$ cat config.mk
export PLATFORM = asap7
export DESIGN_NAME = trapez_pulse_sequencer
export DESIGN_NICKNAME = d
export VERILOG_FILES = /design/src/rtl/trapez_pkg.sv /design/src/rtl/trapez_cfg_shadow.sv /design/src/rtl/trapez_pulse_sequencer.sv
export SDC_FILE = /design/constraint.sdc
export NUM_CORES = 1
export LEC_CHECK = 0
export BUFFER_PORTS_ARGS = -buffer_cell BUFx3_ASAP7_75t_R
export CAP_MARGIN = 20
export CORE_MARGIN = 1.2
export CORE_UTILIZATION = 35
export CORNER = BC
export CTS_BUF_LIST = BUFx16f_ASAP7_75t_R
export CTS_CLUSTER_DIAMETER = 50
export DETAILED_ROUTE_END_ITERATION = 16
export GPL_ROUTABILITY_DRIVEN = 1
export GPL_TIMING_DRIVEN = 0
export SYNTH_ARGS = -nofsm -noshare
export SYNTH_HDL_FRONTEND = slang
export SYNTH_SLANG_ARGS = --single-unit
export TNS_END_PERCENT = 10
$ cat constraint.sdc
# times in ps, capacitances in fF
create_clock -name clk -period 500 [get_ports clk]
set_input_delay 25 -clock clk [delete_from_list [all_inputs] [get_ports clk]]
set_output_delay 25 -clock clk [all_outputs]
set_load 10 [all_outputs]
$ cat src/rtl/trapez_pkg.sv
// Shared types and constants for the trapezoidal pulse sequencer.
// Holds the FSM state encoding, datapath widths and the configuration
// legality check used by the shadow-register block.
package trapez_pkg;

  localparam int CONST_W = 16;
  localparam int DATA_W  = 16;
  localparam int CNT_W   = 16;
  localparam int MAX_KL  = 60;

  localparam logic [CNT_W-1:0]         CNT_ONE  = {{(CNT_W-1){1'b0}}, 1'b1};
  localparam logic [CNT_W-1:0]         CNT_MAX  = {CNT_W{1'b1}};
  localparam logic signed [DATA_W-1:0] DATA_MIN = {1'b1, {(DATA_W-1){1'b0}}};

  typedef enum logic [1:0] {
    IDLE = 2'd0,
    RUN  = 2'd1,
    FLAT = 2'd2,
    TAIL = 2'd3
  } trapez_state_t;

  // k must be non-zero, l strictly larger than k, and k+l must fit the delay line
  function automatic logic cfg_legal(input logic [CONST_W-1:0] k,
                                     input logic [CONST_W-1:0] l);
    logic [CONST_W:0] sum_s;
    sum_s     = {1'b0, k} + {1'b0, l};
    cfg_legal = (k != {CONST_W{1'b0}}) && (l > k) &&
                (sum_s <= (CONST_W+1)'(MAX_KL));
  endfunction

endpackage

$ cat src/rtl/trapez_cfg_shadow.sv
// Staged -> active constant registers for the shaper.
// A write is only honoured while cfg_en is high; an illegal k/l pair keeps
// the active constants and raises the sticky cfg_err flag.
module trapez_cfg_shadow
  import trapez_pkg::*;
(
  input  logic               clk,
  input  logic               reset_mult,
  input  logic               cfg_wr,
  input  logic               cfg_en,
  input  logic [CONST_W-1:0] cfg_k,
  input  logic [CONST_W-1:0] cfg_l,
  input  logic [CONST_W-1:0] cfg_m1,
  input  logic [CONST_W-1:0] cfg_m2,
  output logic [CONST_W-1:0] k_act,
  output logic [CONST_W-1:0] l_act,
  output logic [CONST_W-1:0] m1_act,
  output logic [CONST_W-1:0] m2_act,
  output logic               cfg_err
);

  logic [CONST_W-1:0] k_r, l_r, m1_r, m2_r;
  logic               cfg_err_r;
  logic               wr_s;
  logic               legal_s;

  assign wr_s    = cfg_wr & cfg_en;
  assign legal_s = cfg_legal(cfg_k, cfg_l);

  // Active constant registers and sticky rejection flag
  always_ff @(posedge clk or negedge reset_mult) begin
    if (!reset_mult) begin
      k_r       <= {CONST_W{1'b0}};
      l_r       <= {CONST_W{1'b0}};
      m1_r      <= {CONST_W{1'b0}};
      m2_r      <= {CONST_W{1'b0}};
      cfg_err_r <= 1'b0;
    end else if (wr_s && legal_s) begin
      k_r       <= cfg_k;
      l_r       <= cfg_l;
      m1_r      <= cfg_m1;
      m2_r      <= cfg_m2;
      cfg_err_r <= 1'b0;
    end else if (wr_s) begin
      cfg_err_r <= 1'b1;
    end else begin
      cfg_err_r <= cfg_err_r;
    end
  end

  assign k_act   = k_r;
  assign l_act   = l_r;
  assign m1_act  = m1_r;
  assign m2_act  = m2_r;
  assign cfg_err = cfg_err_r;

endmodule

$ cat src/rtl/trapez_pulse_sequencer.sv
// Sequences one trapezoidal-shaper pass per trigger: opens pulse_time,
// times rise / flat-top / fall from the trigger, captures the flat-top
// energy and flags pile-up. Optional build macro PEAK_SEARCH_EN replaces the
// midpoint sample with the signed maximum over the whole flat top.
module trapez_pulse_sequencer
  import trapez_pkg::*;
#(
  parameter int PIPE_LAT = 6
) (
  input  logic                     clk,
  input  logic                     reset_mult,
  input  logic                     trigger,
  input  logic                     end_impuls,
  input  logic                     cfg_wr,
  input  logic [CONST_W-1:0]       cfg_k,
  input  logic [CONST_W-1:0]       cfg_l,
  input  logic [CONST_W-1:0]       cfg_m1,
  input  logic [CONST_W-1:0]       cfg_m2,
  input  logic signed [DATA_W-1:0] shaper_data,
  output logic [CONST_W-1:0]       k_trapez,
  output logic [CONST_W-1:0]       l_trapez,
  output logic [CONST_W-1:0]       M1_trapez,
  output logic [CONST_W-1:0]       M2_trapez,
  output logic                     pulse_time,
  output logic                     busy,
  output logic signed [DATA_W-1:0] energy,
  output logic                     energy_valid,
  output logic                     pileup,
  output logic                     cfg_err
);

  localparam logic [CNT_W-1:0] PIPE_LAT_C = CNT_W'(PIPE_LAT);

  trapez_state_t             state_r, state_nxt_s;
  logic [CNT_W-1:0]          cnt_r;
  logic [CONST_W-1:0]        run_k_r, run_l_r;
  logic [CONST_W-1:0]        k_act_s, l_act_s;
  logic [CONST_W:0]          sum_kl_s;
  logic [CNT_W-1:0]          run_end_s, flat_end_s, tail_end_s;
  logic                      trig_ok_s, pileup_s, done_s;
  logic                      pulse_time_r, busy_r, energy_valid_r, pileup_r;
  logic signed [DATA_W-1:0]  energy_r, energy_nxt_s;

  trapez_cfg_shadow u_cfg_shadow (
    .clk        (clk),
    .reset_mult (reset_mult),
    .cfg_wr     (cfg_wr),
    .cfg_en     (state_r == IDLE),
    .cfg_k      (cfg_k),
    .cfg_l      (cfg_l),
    .cfg_m1     (cfg_m1),
    .cfg_m2     (cfg_m2),
    .k_act      (k_act_s),
    .l_act      (l_act_s),
    .m1_act     (M1_trapez),
    .m2_act     (M2_trapez),
    .cfg_err    (cfg_err)
  );

  // Never-configured constants (k==0) make a trigger meaningless
  assign trig_ok_s = trigger && (state_r == IDLE) && (k_act_s != {CONST_W{1'b0}});

  // Phase boundaries use the constants latched at trigger, so a config
  // write in the same cycle as the trigger only affects the next pulse
  assign sum_kl_s   = {1'b0, run_k_r} + {1'b0, run_l_r};
  assign run_end_s  = PIPE_LAT_C + CNT_W'(run_k_r) - CNT_ONE;
  assign flat_end_s = PIPE_LAT_C + CNT_W'(run_l_r) - CNT_ONE;
  assign tail_end_s = PIPE_LAT_C + CNT_W'(sum_kl_s) - CNT_ONE;

  // State register
  always_ff @(posedge clk or negedge reset_mult) begin
    if (!reset_mult) begin
      state_r <= IDLE;
    end else begin
      state_r <= state_nxt_s;
    end
  end

  // Next state: pile-up beats abort, abort beats normal sequencing
  always_comb begin
    state_nxt_s = state_r;
    pileup_s    = 1'b0;
    done_s      = 1'b0;
    if ((state_r != IDLE) && trigger) begin
      state_nxt_s = IDLE;
      pileup_s    = 1'b1;
    end else if ((state_r != IDLE) && end_impuls) begin
      state_nxt_s = IDLE;
    end else begin
      case (state_r)
        IDLE: begin
          if (trig_ok_s) state_nxt_s = RUN;
          else           state_nxt_s = IDLE;
        end
        RUN: begin
          if (cnt_r == run_end_s) state_nxt_s = FLAT;
          else                    state_nxt_s = RUN;
        end
        FLAT: begin
          if (cnt_r == flat_end_s) state_nxt_s = TAIL;
          else                     state_nxt_s = FLAT;
        end
        TAIL: begin
          if (cnt_r == tail_end_s) begin
            state_nxt_s = IDLE;
            done_s      = 1'b1;
          end else begin
            state_nxt_s = TAIL;
          end
        end
        default: state_nxt_s = IDLE;
      endcase
    end
  end

  // Cycle counter since trigger (saturating) and per-pulse constant latch
  always_ff @(posedge clk or negedge reset_mult) begin
    if (!reset_mult) begin
      cnt_r   <= {CNT_W{1'b0}};
      run_k_r <= {CONST_W{1'b0}};
      run_l_r <= {CONST_W{1'b0}};
    end else if (trig_ok_s) begin
      cnt_r   <= {CNT_W{1'b0}};
      run_k_r <= k_act_s;
      run_l_r <= l_act_s;
    end else if ((state_r != IDLE) && (cnt_r != CNT_MAX)) begin
      cnt_r   <= cnt_r + CNT_ONE;
    end else begin
      cnt_r   <= cnt_r;
    end
  end

`ifdef PEAK_SEARCH_EN
  // Running signed maximum over the flat top, restarted on flat-top entry
  always_comb begin
    energy_nxt_s = energy_r;
    if ((state_r == RUN) && (state_nxt_s == FLAT)) begin
      energy_nxt_s = DATA_MIN;
    end else if ((state_r == FLAT) && (shaper_data > energy_r)) begin
      energy_nxt_s = shaper_data;
    end else begin
      energy_nxt_s = energy_r;
    end
  end
`else
  logic [CNT_W-1:0] mid_s;
  assign mid_s = PIPE_LAT_C + CNT_W'(sum_kl_s >> 1);

  // Single sample at the flat-top midpoint
  always_comb begin
    energy_nxt_s = energy_r;
    if ((state_r == FLAT) && (cnt_r == mid_s)) begin
      energy_nxt_s = shaper_data;
    end else begin
      energy_nxt_s = energy_r;
    end
  end
`endif

  // Registered outputs: window, busy, strobes and captured energy
  always_ff @(posedge clk or negedge reset_mult) begin
    if (!reset_mult) begin
      pulse_time_r   <= 1'b0;
      busy_r         <= 1'b0;
      energy_valid_r <= 1'b0;
      pileup_r       <= 1'b0;
      energy_r       <= {DATA_W{1'b0}};
    end else begin
      pulse_time_r   <= (state_nxt_s != IDLE);
      busy_r         <= (state_nxt_s != IDLE);
      energy_valid_r <= done_s;
      pileup_r       <= pileup_s;
      energy_r       <= energy_nxt_s;
    end
  end

  assign k_trapez     = k_act_s;
  assign l_trapez     = l_act_s;
  assign pulse_time   = pulse_time_r;
  assign busy         = busy_r;
  assign energy       = energy_r;
  assign energy_valid = energy_valid_r;
  assign pileup       = pileup_r;

endmodule

======== After elaboration in Yosys (flattened, before gate mapping) ========
Index checks and enable logic that the tools add are counted.
word-level totals
  logic and storage cells ................. 66
  register bits ........................... 134
  output and inout port bits .............. 85
  input bits .............................. 85
cells by class
  multiplexer cells ....................... 16
  reduce and logical (&&, ||, !) cells .... 16
  magnitude comparators ................... 2
  $add $sub $neg .......................... 10
  equality and inequality tests ........... 8
  bitwise logic cells ..................... 1
operators by type and width
  cell                                                                     count
  3-bit by 16-bit adder with 16-bit output (first input constant)          4
  16-bit == test                                                           4
  16-bit by 1-bit subtractor with 16-bit output (second input constant)    3
  16-bit by 16-bit adder with 17-bit output                                2
  16-bit two-way mux                                                       2
  16-bit nonzero test                                                      2
  17-bit by 6-bit <= comparator with 1-bit output (second input constant)  1
  16-bit by 1-bit adder with 16-bit output (second input constant)         1
  16-bit > comparator                                                      1
  16-bit != test (second input constant)                                   1
  1-bit logical AND                                                        9
  1-bit two-way mux                                                        9
  2-bit two-way mux                                                        4
  2-bit case mux with 4 select lines                                       1
  2-bit nonzero test                                                       4
  2-bit == test (second input constant)                                    2
  2-bit by 1-bit == test with 1-bit output (second input constant)         1
  2-bit logical NOT                                                        1
  1-bit AND                                                                1

======== Longest topological paths before layout ========
Gate-level depths: netlist (run 1).
  depth in word-level cells ............... 9
  mapped depth ............................ 23
  gate-level depth less buffers ........... 21

======== By module ========
Synthesis (run 1) repeated with hierarchy kept, for this count alone.
second synthesis, totals
  cells, all modules ...................... 1274
  area, all modules ....................... 167.480 um2
by module, submodules not included
  module                  instances  area an instance (um2)  cells an instance  sequential area each (um2)
  trapez_pulse_sequencer  1          97.569                  748                26.157
  trapez_cfg_shadow       1          69.911                  526                24.640

======== Worst setup path after synthesis (run 1) ========
Ideal clock, no wire load.
  path kind ............................... input to register
  start ................................... input cfg_k[1]
  end ..................................... register u_cfg_shadow.k_r[0] (netlist: u_cfg_shadow.k_act[0])
  stages .................................. 23
  setup time .............................. 5.2 ps
  data arrival time ....................... 514.9 ps
  setup slack ............................. -20.1 ps
  path through ............................ INVx1 -> FAx1 -> MAJx2 -> MAJx2 -> MAJx2 -> MAJx2 -> FAx1 -> INVx1 -> MAJx2 -> MAJx2 -> MAJx2 -> MAJx2 -> FAx1 -> INVx1 -> OR5x1 -> OR5x1 -> OR4x1 -> AO21x1 -> OR3x1 -> BUFx2 -> BUFx2 -> BUFx2 -> OA21x2
on the way
  longest elaborated chain between the ends .. 4
  elaborated cells between the ends (all ways) .. 7
RTL lines
  item                                                                                  RTL line                            text
  start: declaration                                                                    trapez_pulse_sequencer.sv:15        input logic [CONST_W-1:0] cfg_k,
  16-bit by 16-bit adder with 17-bit output (tied with other cells)                     trapez_pkg.sv:26                    sum_s = {1'b0, k} + {1'b0, l};
  17-bit by 6-bit <= comparator with 1-bit output or 1-bit logical AND (tied branches)  trapez_pkg.sv:28, trapez_pkg.sv:27
  1-bit logical AND (*)                                                                 trapez_pkg.sv:27                    cfg_legal = (k != {CONST_W{1'b0}}) && (l > k) &&
  1-bit logical AND (*)                                                                 trapez_cfg_shadow.sv:38             end else if (wr_s && legal_s) begin
  end signal: assignment                                                                trapez_cfg_shadow.sv:33             k_r <= {CONST_W{1'b0}};
  end signal: assignment                                                                trapez_cfg_shadow.sv:39             k_r <= cfg_k;
  end: declaration                                                                      trapez_cfg_shadow.sv:22             logic [CONST_W-1:0] k_r, l_r, m1_r, m2_r;
Mark *: on every way between the ends. The rest lies on a longest branch, timed or not.
A chain may end at the register's enable or synchronous reset.

======== Final worst setup path (run 1) ========
  start ................................... input cfg_l[1]
  end ..................................... register u_cfg_shadow.l_r[8] (netlist: u_cfg_shadow.l_act[8])
on the way
  longest elaborated chain between the ends .. 4
  elaborated cells between the ends (all ways) .. 6
RTL lines
  item                                                                                  RTL line                            text
  start: declaration                                                                    trapez_pulse_sequencer.sv:16        input logic [CONST_W-1:0] cfg_l,
  16-bit by 16-bit adder with 17-bit output or 16-bit > comparator (tied branches)      trapez_pkg.sv:26, trapez_pkg.sv:27
  17-bit by 6-bit <= comparator with 1-bit output or 1-bit logical AND (tied branches)  trapez_pkg.sv:28, trapez_pkg.sv:27
  1-bit logical AND (*)                                                                 trapez_pkg.sv:27
  1-bit logical AND (*)                                                                 trapez_cfg_shadow.sv:38
  end signal: assignment                                                                trapez_cfg_shadow.sv:34             l_r <= {CONST_W{1'b0}};
  end signal: assignment                                                                trapez_cfg_shadow.sv:40             l_r <= cfg_l;
  end: declaration                                                                      trapez_cfg_shadow.sv:22
Marked as above.

==> results.json, run 1 <==
{
  "outcome": "completed",
  "leakagePower_nw": 154,
  "fin_crit_ps": 492,
  "grt_pass1_wl_um": 5960,
  "ios": 170,
  "crit_required_ps": 541,
  "ys_seq_elements": 134,
  "drt-m2-wl_um": 1480,
  "fin_skew_ps": 8.44,
  "max_cap_violations": 0,
  "netlist_top_cells_area": "DFFASRHQNx1 (32%), XNOR2x2 (9.7%), OA21x2 (8.6%)",
  "cts_tree": "built",
  "synth_commonest_cells": "NAND2x1 (145), INVx1 (142), DFFASRHQNx1 (134)",
  "diodes": 0,
  "dieArea_um2": 557,
  "syn_inst": 1174,
  "yosysMostFrequentCell": "NAND2x1",
  "placed_cell_area_um2": 185,
  "ctsHtreeMaxLevel": 4,
  "grt_pass1_vias": 11100,
  "area_growth_pct": 30.5,
  "grt_remaining_overflow": 0,
  "slew_viol_final": 0,
  "insertion_delay_ps": 51,
  "cts_root_buffer": "BUFx16f",
  "finalCritPeriodShare": 0.984,
  "timing.hold.ws_ps": 3.05,
  "hp-class": "input pin to flip-flop",
  "place.port_buffers": 166,
  "cts_buffer_depth": 2,
  "num-fill-cells": 2217,
  "wl_m3_um": 2010,
  "routabilityCongestion": 0.556,
  "setup_viol": 0,
  "routed_wl_um": 3880,
  "globalRouteTotalUtil": 0.0841,
  "syn_area_um2": 157,
  "ys.flop_type": "DFFASRHQNx1",
  "crit_type": "input pin to flip-flop",
  "endpoint_kind": "flip-flop",
  "p_per_area_nw_per_um2": 5650,
  "yosysTopAreaCellShare": 0.323,
  "wl_per_cell_um": 2.13,
  "max_freq_mhz": 2030,
  "drive_gt1_frac": 0.514,
  "numCtsBuffers": 17,
  "coreArea_um2": 446,
  "routed-wl-m4_um": 297,
  "vias": 12200,
  "hold_viol_final": 0,
  "clock_sinks": 134,
  "startpoint_type": "input pin",
  "relSlewSlack": 0.653,
  "yosys.area.top_type": "DFFASRHQNx1",
  "grt_max_degree": 56,
  "dieHeight_um": 23.6,
  "synth_warnings": 1,
  "async_reset_ff_frac": 1.00,
  "rows": 78,
  "start_util": 0.353,
  "syn_avg_cell_area_um2": 0.134,
  "yosys.cell_types.count": 50,
  "drt-initial-drc-count": 184,
  "route.detailed.drc": 0,
  "hpwl_um": 3020,
  "finalNetCount": 1740,
  "drt_pass1_iterations": 4,
  "ys_seq_area_frac": 0.323,
  "critPathMaxFanout": 7,
  "vias_per_cell": 6.71,
  "path_clk_slew_ps": 10,
  "dieWidth_um": 23.6,
  "cp.arrival_ps": 533,
  "ant_nets": 0,
  "worst_pin_slew_ps": 111,
  "vdd_drop_max_v": 0.00290,
  "fin_area_um2": 205
}
-- routing by layer --
layer  vias to the layer above  part of all wire  global-route usage
M7                           -                 0                   0
M6                           0                 0                   0
M5                           0             0.024              0.0195
M4                         102             0.077              0.0308
M3                         532              0.52               0.177
M2                        6820              0.38               0.182
M1                        4729                 -                   -
-- critical path, cell delays in order --
cell and delay [ps]:
BUFx3 14, INVx3 8, FAx1 22, MAJx2 26, MAJx2 22, MAJx2 20
MAJx2 20, FAx1 25, INVx1 10, MAJx2 21, MAJx2 22, MAJx2 20
MAJx2 22, FAx1 30, FAx1 37, OR5x1 32, OR4x1 25, AO21x1 16
OR3x1 21, BUFx6f 19, BUFx12f 18, BUFx4 26, OA21x2 18
-- cells in the final DEF, fill, tap and decap left out, types with 19 or more instances in the layout --
cell type    synthesis  layout
BUFx2               56     185
BUFx3                8     177
INVx1              142     140
DFFASRHQNx1        134     134
TIEHIx1              1     134
OA21x2             132     132
NAND2x1            145     128
XNOR2x2             95      95
AND2x2              48      48
OR3x1               37      37
XOR2x2              36      36
AND3x1              34      34
OR4x1               31      31
OR2x2               28      28
MAJx2               26      26
AO21x1              25      25
NOR2x1              20      20
BUFx16f              0      19
-- path summary, 6_finish.rpt --
kind	from	endpoint	slack, ps	depth (start not counted)
min	trigger	pileup$_DFF_PN0_	3	3
max	cfg_l[1]	u_cfg_shadow.l_act[8]$_DFFE_PN0P_	8	23
min in group asynchronous	reset_mult	busy$_DFF_PN0_	11	4
max reg2reg	run_k_r[1]$_DFFE_PN0P_	energy[7]$_DFFE_PN0P_	37	17
max in group asynchronous	reset_mult	u_cfg_shadow.m1_act[1]$_DFFE_PN0P_	418	5
min reg2reg	u_cfg_shadow.l_act[14]$_DFFE_PN0P_	run_l_r[14]$_DFFE_PN0P_	45	2
-- registers in the layout (all words and copies together) (netlist names) --
register              count
energy_valid              1
state_r                   2
u_cfg_shadow.l_act       16
energy                   16
pileup                    1
u_cfg_shadow.k_act       16
u_cfg_shadow.m2_act      16
run_k_r                  16
busy                      1
u_cfg_shadow.m1_act      16
cnt_r                    16
u_cfg_shadow.cfg_err      1
run_l_r                  16
-- per-stage QoR --
| stage | instances | setup TNS, ps | total power [mW] | worst slack [ps] | utilization |
|---|---|---|---|---|---|
| CTS | 1798 | 0 | 1.17 | 7.05 | 0.453 |
| global route | 1817 | -2.20 | 1.20 | -0.641 | 0.461 |
| global placement | 1629 | -2618 | 0.593 | -44.1 | 0.413 |
| finish | 1817 | 0 | 1.16 | 7.87 | 0.461 |
| floorplan | 1307 | 0 | 0.535 | 0.0677 | - |
| detailed placement | 1631 | -2695 | 0.595 | -45.0 | 0.415 |
-- report_power, final --
part           internal [mW]  leakage [nW]  switching [mW]
clock network          0.328          6.49           0.216
registers              0.318          16.1         0.00600
logic                  0.148           131           0.143
total                  0.795           154           0.365
-- kinds of logic after synthesis --
logic type	Yosys count	share of synthesized area
adder cells (fa/ha/maj)	32	0.0294
flip-flops	134	0.323
other	1	0.000278
AO/OA/AOI/OAI	251	0.188
XOR/XNOR	139	0.142
buffers and inverters	218	0.0815
AND/OR/NAND/NOR	399	0.236
-- cell type report --
class                      instances  area (um^2)  share of cell area
clock buffer                      17         5.45              0.0265
multi-input combinational        821         94.8               0.461
buffer                            76         8.81              0.0429
tie                              134         5.86              0.0285
tap                              156         4.55              0.0221
sequential                       134         50.8               0.247
inverter                         142         6.27              0.0305
timing repair buffer             323         27.3               0.133
clock inverter                    14         1.68             0.00816
-- what timing repair did --
item	CTS	global route
gates resized for setup	0	33
hold buffers	136	7
setup endpoints to repair	0	59
endpoints found under the hold margin	111	7
setup buffers	0	8
(Power assumes the default switching activity.)
==> inputs of run 2 (changes only) <==
- SYNTH_HIERARCHICAL: default -> 1
- SYNTH_MINIMUM_KEEP_SIZE: default -> 0
- clock period: 500 -> 478 ps (I/O delays scaled with it)
==> run 2 against run 1 <==
Net effect:
- via count is 3.4% higher
- power is 120% higher
- clock power is 3% higher
- sequential share of layout area is 0.30 points higher
- register-to-register slack worse by 27 ps
- largest cell class unchanged
- first-iteration DRC count is 49% higher
- sequential cell count stayed put
- synthesized cell count is 8.5% higher
- count of clock-buffer cells in the layout stayed put
- largest power group is now combinational logic
- die area is 5.7% higher
- setup slack better by 2.1 ps
- cell area is 1.2% lower
==> results.json, run 2 <==
{
  "numCtsBuffers": 17,
  "yosys.cell_types.count": 47,
  "yosys.area.top_type": "DFFASRHQNx1",
  "p_per_area_nw_per_um2": 12800,
  "hold_viol_final": 0,
  "timing.hold.ws_ps": 6.33,
  "min_from": "shaper_data[5]",
  "critPathMaxFanout": 10,
  "insertion_delay_ps": 49,
  "start_util": 0.355,
  "coreArea_um2": 471,
  "hpwl_um": 3230,
  "layout_common_cells": "INVx1 (189), BUFx3 (168), DFFASRHQNx1 (134), TIEHIx1 (134), BUFx2 (106)",
  "intPower_mw": 1.54,
  "reg2reg_depth": 18,
  "drt-initial-drc-count": 275,
  "place.port_buffers": 154,
  "r2r-end": "energy[5]$_DFFE_PN0P_",
  "globalRouteTotalUtil": 0.0821,
  "layout.cells.most_common": "INVx1",
  "startpoint_type": "flip-flop",
  "crit_path_max_incr_delay_ps": 44,
  "dp_cells": 1722,
  "use_m4": 0.0285,
  "worst_pin_slew_ps": 110,
  "switching_share": 0.409,
  "timing.rr.start": "run_k_r[1]$_DFFE_PN0P_",
  "vdd_drop_max_v": 0.00519,
  "setup_viol": 0,
  "r2r_slack_ps": 10,
  "max_cap_violations": 0,
  "max_freq_mhz": 2140,
  "syn_area_um2": 167,
  "finalNonFillerCells": 1800,
  "fin_crit_ps": 468,
  "worst_path_max_delay_cell": "DFFASRHQNx1",
  "grt_pass1_wl_um": 6200,
  "grt_pass1_vias": 11800,
  "crit_required_ps": 519,
  "route.detailed.drc": 0,
  "drive_gt1_frac": 0.418,
  "syn_inst": 1274,
  "cts_tree": "built",
  "syn_avg_cell_area_um2": 0.131,
  "netlist_top_cells_area": "DFFASRHQNx1 (30%), XNOR2x2 (7.2%), XOR2x2 (5.1%)",
  "drt_pass1_iterations": 4,
  "cts_root_buffer": "BUFx16f",
  "combPwrFrac": 0.634,
  "clock_sinks": 134,
  "ios": 170,
  "dieWidth_um": 24.3,
  "cts_buffer_depth": 2,
  "vias": 12600,
  "diodes": 0,
  "min_to": "energy[5]$_DFFE_PN0P_",
  "num-fill-cells": 2347,
  "leakagePower_nw": 133,
  "busiest_layer": "M2",
  "rows": 80,
  "m2_usage": 0.181,
  "ctsHtreeMaxLevel": 4,
  "hp-class": "input pin to flip-flop",
  "ys_seq_elements": 134,
  "crit_type": "flip-flop to flip-flop",
  "m3_usage": 0.173,
  "async_reset_ff_frac": 1.00,
  "yosysTopAreaCellShare": 0.303,
  "vias_per_cell": 7.00,
  "slew_viol_final": 0,
  "dieArea_um2": 589,
  "grt_remaining_overflow": 0,
  "rsz0062_at_grt": "true",
  "relSlewSlack": 0.655,
  "synth_warnings": 33,
  "ys.flop_type": "DFFASRHQNx1",
  "ys_seq_area_frac": 0.303,
  "dieHeight_um": 24.3,
  "pwr-share-seq": 0.151,
  "yosysMostFrequentCell": "INVx1",
  "grt_max_degree": 54,
  "routed_wl_um": 4050,
  "routabilityCongestion": 0.564,
  "finalCritPeriodShare": 0.979,
  "cp_cell_sequence": "BUFx6f, INVx4, FAx1, MAJx2, OA211x2, OA31x2, OA211x2, AOI221x1, MAJx2, FAx1, OA21x2, OR5x1, OR5x1, AOI211x1, AND5x2, BUFx6f, AND4x1, AOI21x1",
  "path_clk_slew_ps": 10,
  "hold_depth": 4,
  "clkPwrFrac": 0.215,
  "cp.arrival_ps": 509,
  "p_sw_mw": 1.06,
  "ant_nets": 0,
  "endpoint_kind": "flip-flop",
  "finalNetCount": 1715,
  "area_growth_pct": 21.2,
  "fin_skew_ps": 5.65,
  "wl_per_cell_um": 2.25,
  "outcome": "completed",
  "synth_commonest_cells": "INVx1 (190), DFFASRHQNx1 (134), XNOR2x2 (75)"
}
-- run 2: cell type report --
class	count	area, um^2	share of cell area
Buffer	96	8.70	0.0429
Multi-Input combinational cell	852	100	0.493
Clock buffer	17	5.45	0.0269
Clock inverter	15	1.47	0.00725
Sequential cell	134	50.8	0.250
Tap cell	160	4.67	0.0230
Tie cell	134	5.86	0.0289
Inverter	190	8.38	0.0413
Timing Repair Buffer	202	17.7	0.0870
-- run 2: cell families after synthesis --
group | after synthesis | synth area share
buf+inv | 286 | 0.0995
flops | 134 | 0.303
other cells | 2 | 0.000522
compound gates | 298 | 0.218
xor+xnor | 129 | 0.124
simple gates | 406 | 0.239
fa+ha+maj | 19 | 0.0162
-- run 2: power groups by stage --
| stage | sequential (mW) | combinational, mW | clock (mW) |
|---|---|---|---|
| final | 0.393 | 1.65 | 0.560 |
| after global routing | 0.395 | 1.71 | 0.581 |
| after CTS | 0.394 | 1.64 | 0.567 |
| after detailed placement | 0.400 | 1.63 | 0 |
| after global placement | 0.401 | 1.61 | 0 |
| after floorplan | 0.397 | 1.46 | 0 |
-- run 2: critical path, delay by kind of cell (launching register included) --
| family | cells | cell delay (ps) |
|---|---|---|
| flip-flops | 1 | 44 |
| AO/OA/AOI/OAI | 7 | 132 |
| adder cells (fa/ha/maj) | 4 | 114 |
| AND/OR/NAND/NOR | 4 | 119 |
| buffers and inverters | 3 | 45 |
-- run 2: metrics by stage --
stage / util / setup slack (ps) / area [um^2] / power, mW / setup TNS [ps]
final: 0.431 / 9.92 / 203 / 2.60 / 0
after floorplan: - / -5.43 / 174 / 1.85 / -54.3
after detailed placement: 0.408 / -55.3 / 192 / 2.03 / -764
after global routing: 0.431 / -6.79 / 203 / 2.69 / -93.8
after CTS: 0.430 / 2.75 / 203 / 2.60 / 0
after global placement: 0.407 / -51.5 / 192 / 2.01 / -704
-- run 2: worst max path at each step --
stage | startpoint | end | slack (ps) | cells after the start
2_1_floorplan | run_k_r[1]$_DFFE_PN0P_ | energy[10]$_DFFE_PN0P_ | -5 | 18
6_report | run_k_r[1]$_DFFE_PN0P_ | energy[5]$_DFFE_PN0P_ | 10 | 18
4_1_cts | run_l_r[0]$_DFFE_PN0P_ | energy[5]$_DFFE_PN0P_ | 3 | 18
3_5_place_dp | run_k_r[1]$_DFFE_PN0P_ | energy[8]$_DFFE_PN0P_ | -55 | 18
5_1_grt | run_k_r[1]$_DFFE_PN0P_ | energy[8]$_DFFE_PN0P_ | -7 | 18
3_3_place_gp | run_k_r[1]$_DFFE_PN0P_ | energy[8]$_DFFE_PN0P_ | -51 | 18
-- run 2: layer usage --
layer	vias up	wire length, um
M1	4952	-
M2	7059	1570
M3	493	2070
M4	97	315
M5	0	95
M6	0	0
M7	-	0
-- run 2: what timing repair did --
| action | 4_1_cts | 5_1_grt |
|---|---|---|
| hold buffers | 39 | 0 |
| setup buffers | 6 | 1 |
| pin swaps | 6 | 3 |
| resized for setup | 1 | 6 |
| endpoints found under the hold margin | 70 | 0 |
| endpoints found under the setup margin | 16 | 16 |
==> inputs of run 3 (changes only) <==
- HOLD_SLACK_MARGIN: default -> 6.0
- SYNTH_HIERARCHICAL: 1 -> default
- SYNTH_MINIMUM_KEEP_SIZE: 0 -> default
==> run 3 against run 2 <==
Net effect:
- power fell by 53%
- die area down 5.4%
- clock power is 0.9% lower
- final cell count up 5.1%
- sequential share of layout area down 0.85 points
- sequential cell count is the same
- first-iteration DRC count fell by 30%
- sequential power fell by 13%
- critical endpoint is now u_cfg_shadow.m1_act[11]$_DFFE_PN0P_
- clock skew is 2.9 ps higher
- worst hold slack better by 7.4 ps
- register-to-register slack gained 6 ps
- cell area is 3.5% higher
==> results.json, run 3 (synthesized netlist as in run 1, its figures left out) <==
{
  "placed_cell_area_um2": 186,
  "cts_buffer_depth": 2,
  "num-fill-cells": 2169,
  "layout.cells.most_common": "BUFx2",
  "place.port_buffers": 166,
  "drt_pass1_iterations": 4,
  "hold_depth": 4,
  "startpoint_type": "input pin",
  "endpoint_kind": "flip-flop",
  "coreArea_um2": 446,
  "max_cap_violations": 0,
  "outcome": "completed",
  "wl_per_cell_um": 2.13,
  "grt_pass1_wl_um": 6220,
  "insertion_delay_ps": 52,
  "p_per_area_nw_per_um2": 5770,
  "routabilityCongestion": 0.552,
  "min_from": "trigger",
  "diodes": 0,
  "worst_pin_slew_ps": 132,
  "reg2reg_depth": 17,
  "ios": 170,
  "rows": 78,
  "critPathMostFrequentCell": "MAJx2",
  "crit_path_max_incr_delay_ps": 36,
  "cts_root_buffer": "BUFx16f",
  "fin_skew_ps": 8.59,
  "routed_wl_um": 4020,
  "max_freq_mhz": 2130,
  "path_buf_inv": 7,
  "timing.rr.start": "run_k_r[0]$_DFFE_PN0P_",
  "register_area_um2": 50.8,
  "cts_tree": "built",
  "slew_viol_final": 0,
  "r2r-end": "energy[6]$_DFFE_PN0P_",
  "vdd_drop_max_v": 0.00356,
  "critPathMaxFanout": 10,
  "setup_viol": 0,
  "drt-initial-drc-count": 192,
  "layout_common_cells": "BUFx2 (258), BUFx3 (176), INVx1 (142)",
  "path_depth": 24,
  "finalNetCount": 1814,
  "cp_cell_sequence": "BUFx4f, INVx4, FAx1, MAJx2, MAJx2, MAJx2, MAJx2, FAx1, INVx1, MAJx2, MAJx2, MAJx2, MAJx2, FAx1, FAx1, OR5x1, OR4x1, AO21x1, OR3x1, BUFx6f, BUFx6f, BUFx6f, BUFx12f, OA21x2",
  "dieWidth_um": 23.6,
  "dieHeight_um": 23.6,
  "cp.arrival_ps": 510,
  "timing.hold.ws_ps": 13.7,
  "multi_input_area_um2": 94.1,
  "final_core_util": 0.471,
  "hpwl_um": 3050,
  "numCtsBuffers": 17,
  "r2r_slack_ps": 16,
  "vias_per_cell": 6.66,
  "ctsHtreeMaxLevel": 4,
  "fin_crit_ps": 469,
  "leakagePower_nw": 157,
  "rsz0062_at_grt": "true",
  "clock_sinks": 134,
  "worst_path_max_delay_cell": "FAx1",
  "grt_remaining_overflow": 0,
  "route.detailed.drc": 0,
  "drive_gt1_frac": 0.526,
  "path_clk_slew_ps": 9,
  "relSlewSlack": 0.587,
  "hp-class": "input pin to flip-flop",
  "dieArea_um2": 557,
  "critical-path-top-delay-family": "adder cells",
  "min_to": "pileup$_DFF_PN0_",
  "crit_required_ps": 519,
  "fin_area_um2": 210,
  "area_growth_pct": 33.5,
  "globalRouteTotalUtil": 0.0878,
  "ant_nets": 0,
  "vias": 12600,
  "grt_max_degree": 51,
  "hold_viol_final": 0,
  "grt_pass1_vias": 11700,
  "start_util": 0.353,
  "finalCritPeriodShare": 0.981,
  "crit_type": "input pin to flip-flop"
}
## run 3: cell count changes in the layout (fill, tap and decap cells not counted), sizes merged, moves of 26 or more
cell | before | now
AO21 | 73 | 26
BUF | 315 | 490
NAND2 | 44 | 145
INV | 204 | 155
AND5 | 41 | 7
AOI21 | 64 | 10
OA21 | 45 | 132
XNOR2 | 75 | 101
AND2 | 84 | 48
## run 3: worst max path at each step
stage / from / end / slack, ps
6_report: cfg_l[1] / u_cfg_shadow.m1_act[11]$_DFFE_PN0P_ / 9
2_1_floorplan: cfg_k[0] / u_cfg_shadow.m2_act[3]$_DFFE_PN0P_ / -2
4_1_cts: cfg_k[0] / u_cfg_shadow.k_act[2]$_DFFE_PN0P_ / 3
5_1_grt: cfg_l[1] / u_cfg_shadow.m2_act[5]$_DFFE_PN0P_ / -2
3_5_place_dp: cfg_k[0] / u_cfg_shadow.l_act[0]$_DFFE_PN0P_ / -47
3_3_place_gp: cfg_k[0] / u_cfg_shadow.m2_act[8]$_DFFE_PN0P_ / -49
## run 3: report_power, final
part	internal, mW	switching [mW]	total, mW
combinational	0.166	0.153	0.319
clock	0.339	0.215	0.555
sequential	0.333	0.00633	0.340
## run 3: area by class of cell
type | count | area share
Tie cell | 134 | 0.0279
Sequential cell | 134 | 0.242
Timing Repair Buffer | 398 | 0.156
Clock inverter | 14 | 0.00604
Tap cell | 156 | 0.0216
Inverter | 142 | 0.0299
Multi-Input combinational cell | 821 | 0.448
Clock buffer | 17 | 0.0259
Buffer | 75 | 0.0433
## run 3: per-layer routing
layer  vias to the layer above  GRT usage  wire length [um]
M1                        4875          -                 -
M2                        7051      0.186              1520
M3                         572      0.187              2090
M4                         100     0.0324               303
M5                           0     0.0217               101
M6                           0          0                 0
M7                           -          0                 0
## run 3: stage by stage
| step | TNS, ps | power [mW] | setup WS [ps] | cells |
|---|---|---|---|---|
| after floorplan | -4.86 | 0.559 | -2.45 | 1307 |
| after global placement | -2934 | 0.621 | -49.5 | 1629 |
| after detailed placement | -2853 | 0.622 | -47.5 | 1631 |
| after CTS | 0 | 1.22 | 3.25 | 1880 |
| after global routing | -7.60 | 1.25 | -2.11 | 1891 |
| final | 0 | 1.21 | 9.29 | 1891 |
## run 3: worst reg2reg max path, stage by stage, from the launching register on
cell         delay [ps]
DFFASRHQNx1          46
BUFx2                32
NOR2x1               16
FAx1                 22
MAJx2                30
OA221x2              28
OR3x1                25
XNOR2x2              29
AND4x2               36
AND4x1               28
BUFx6f               16
NAND3x1              10
AO221x1              26
OR5x1                35
BUFx6f               18
BUFx12f              18
NAND2x1              10
OA21x2               17
## run 3: timing repair
item | 4_1_cts | 5_1_grt
hold endpoints to repair | 119 | 0
hold buffers | 218 | 0
setup endpoints to repair | 0 | 74
gates resized for setup | 0 | 13
setup buffers | 0 | 10
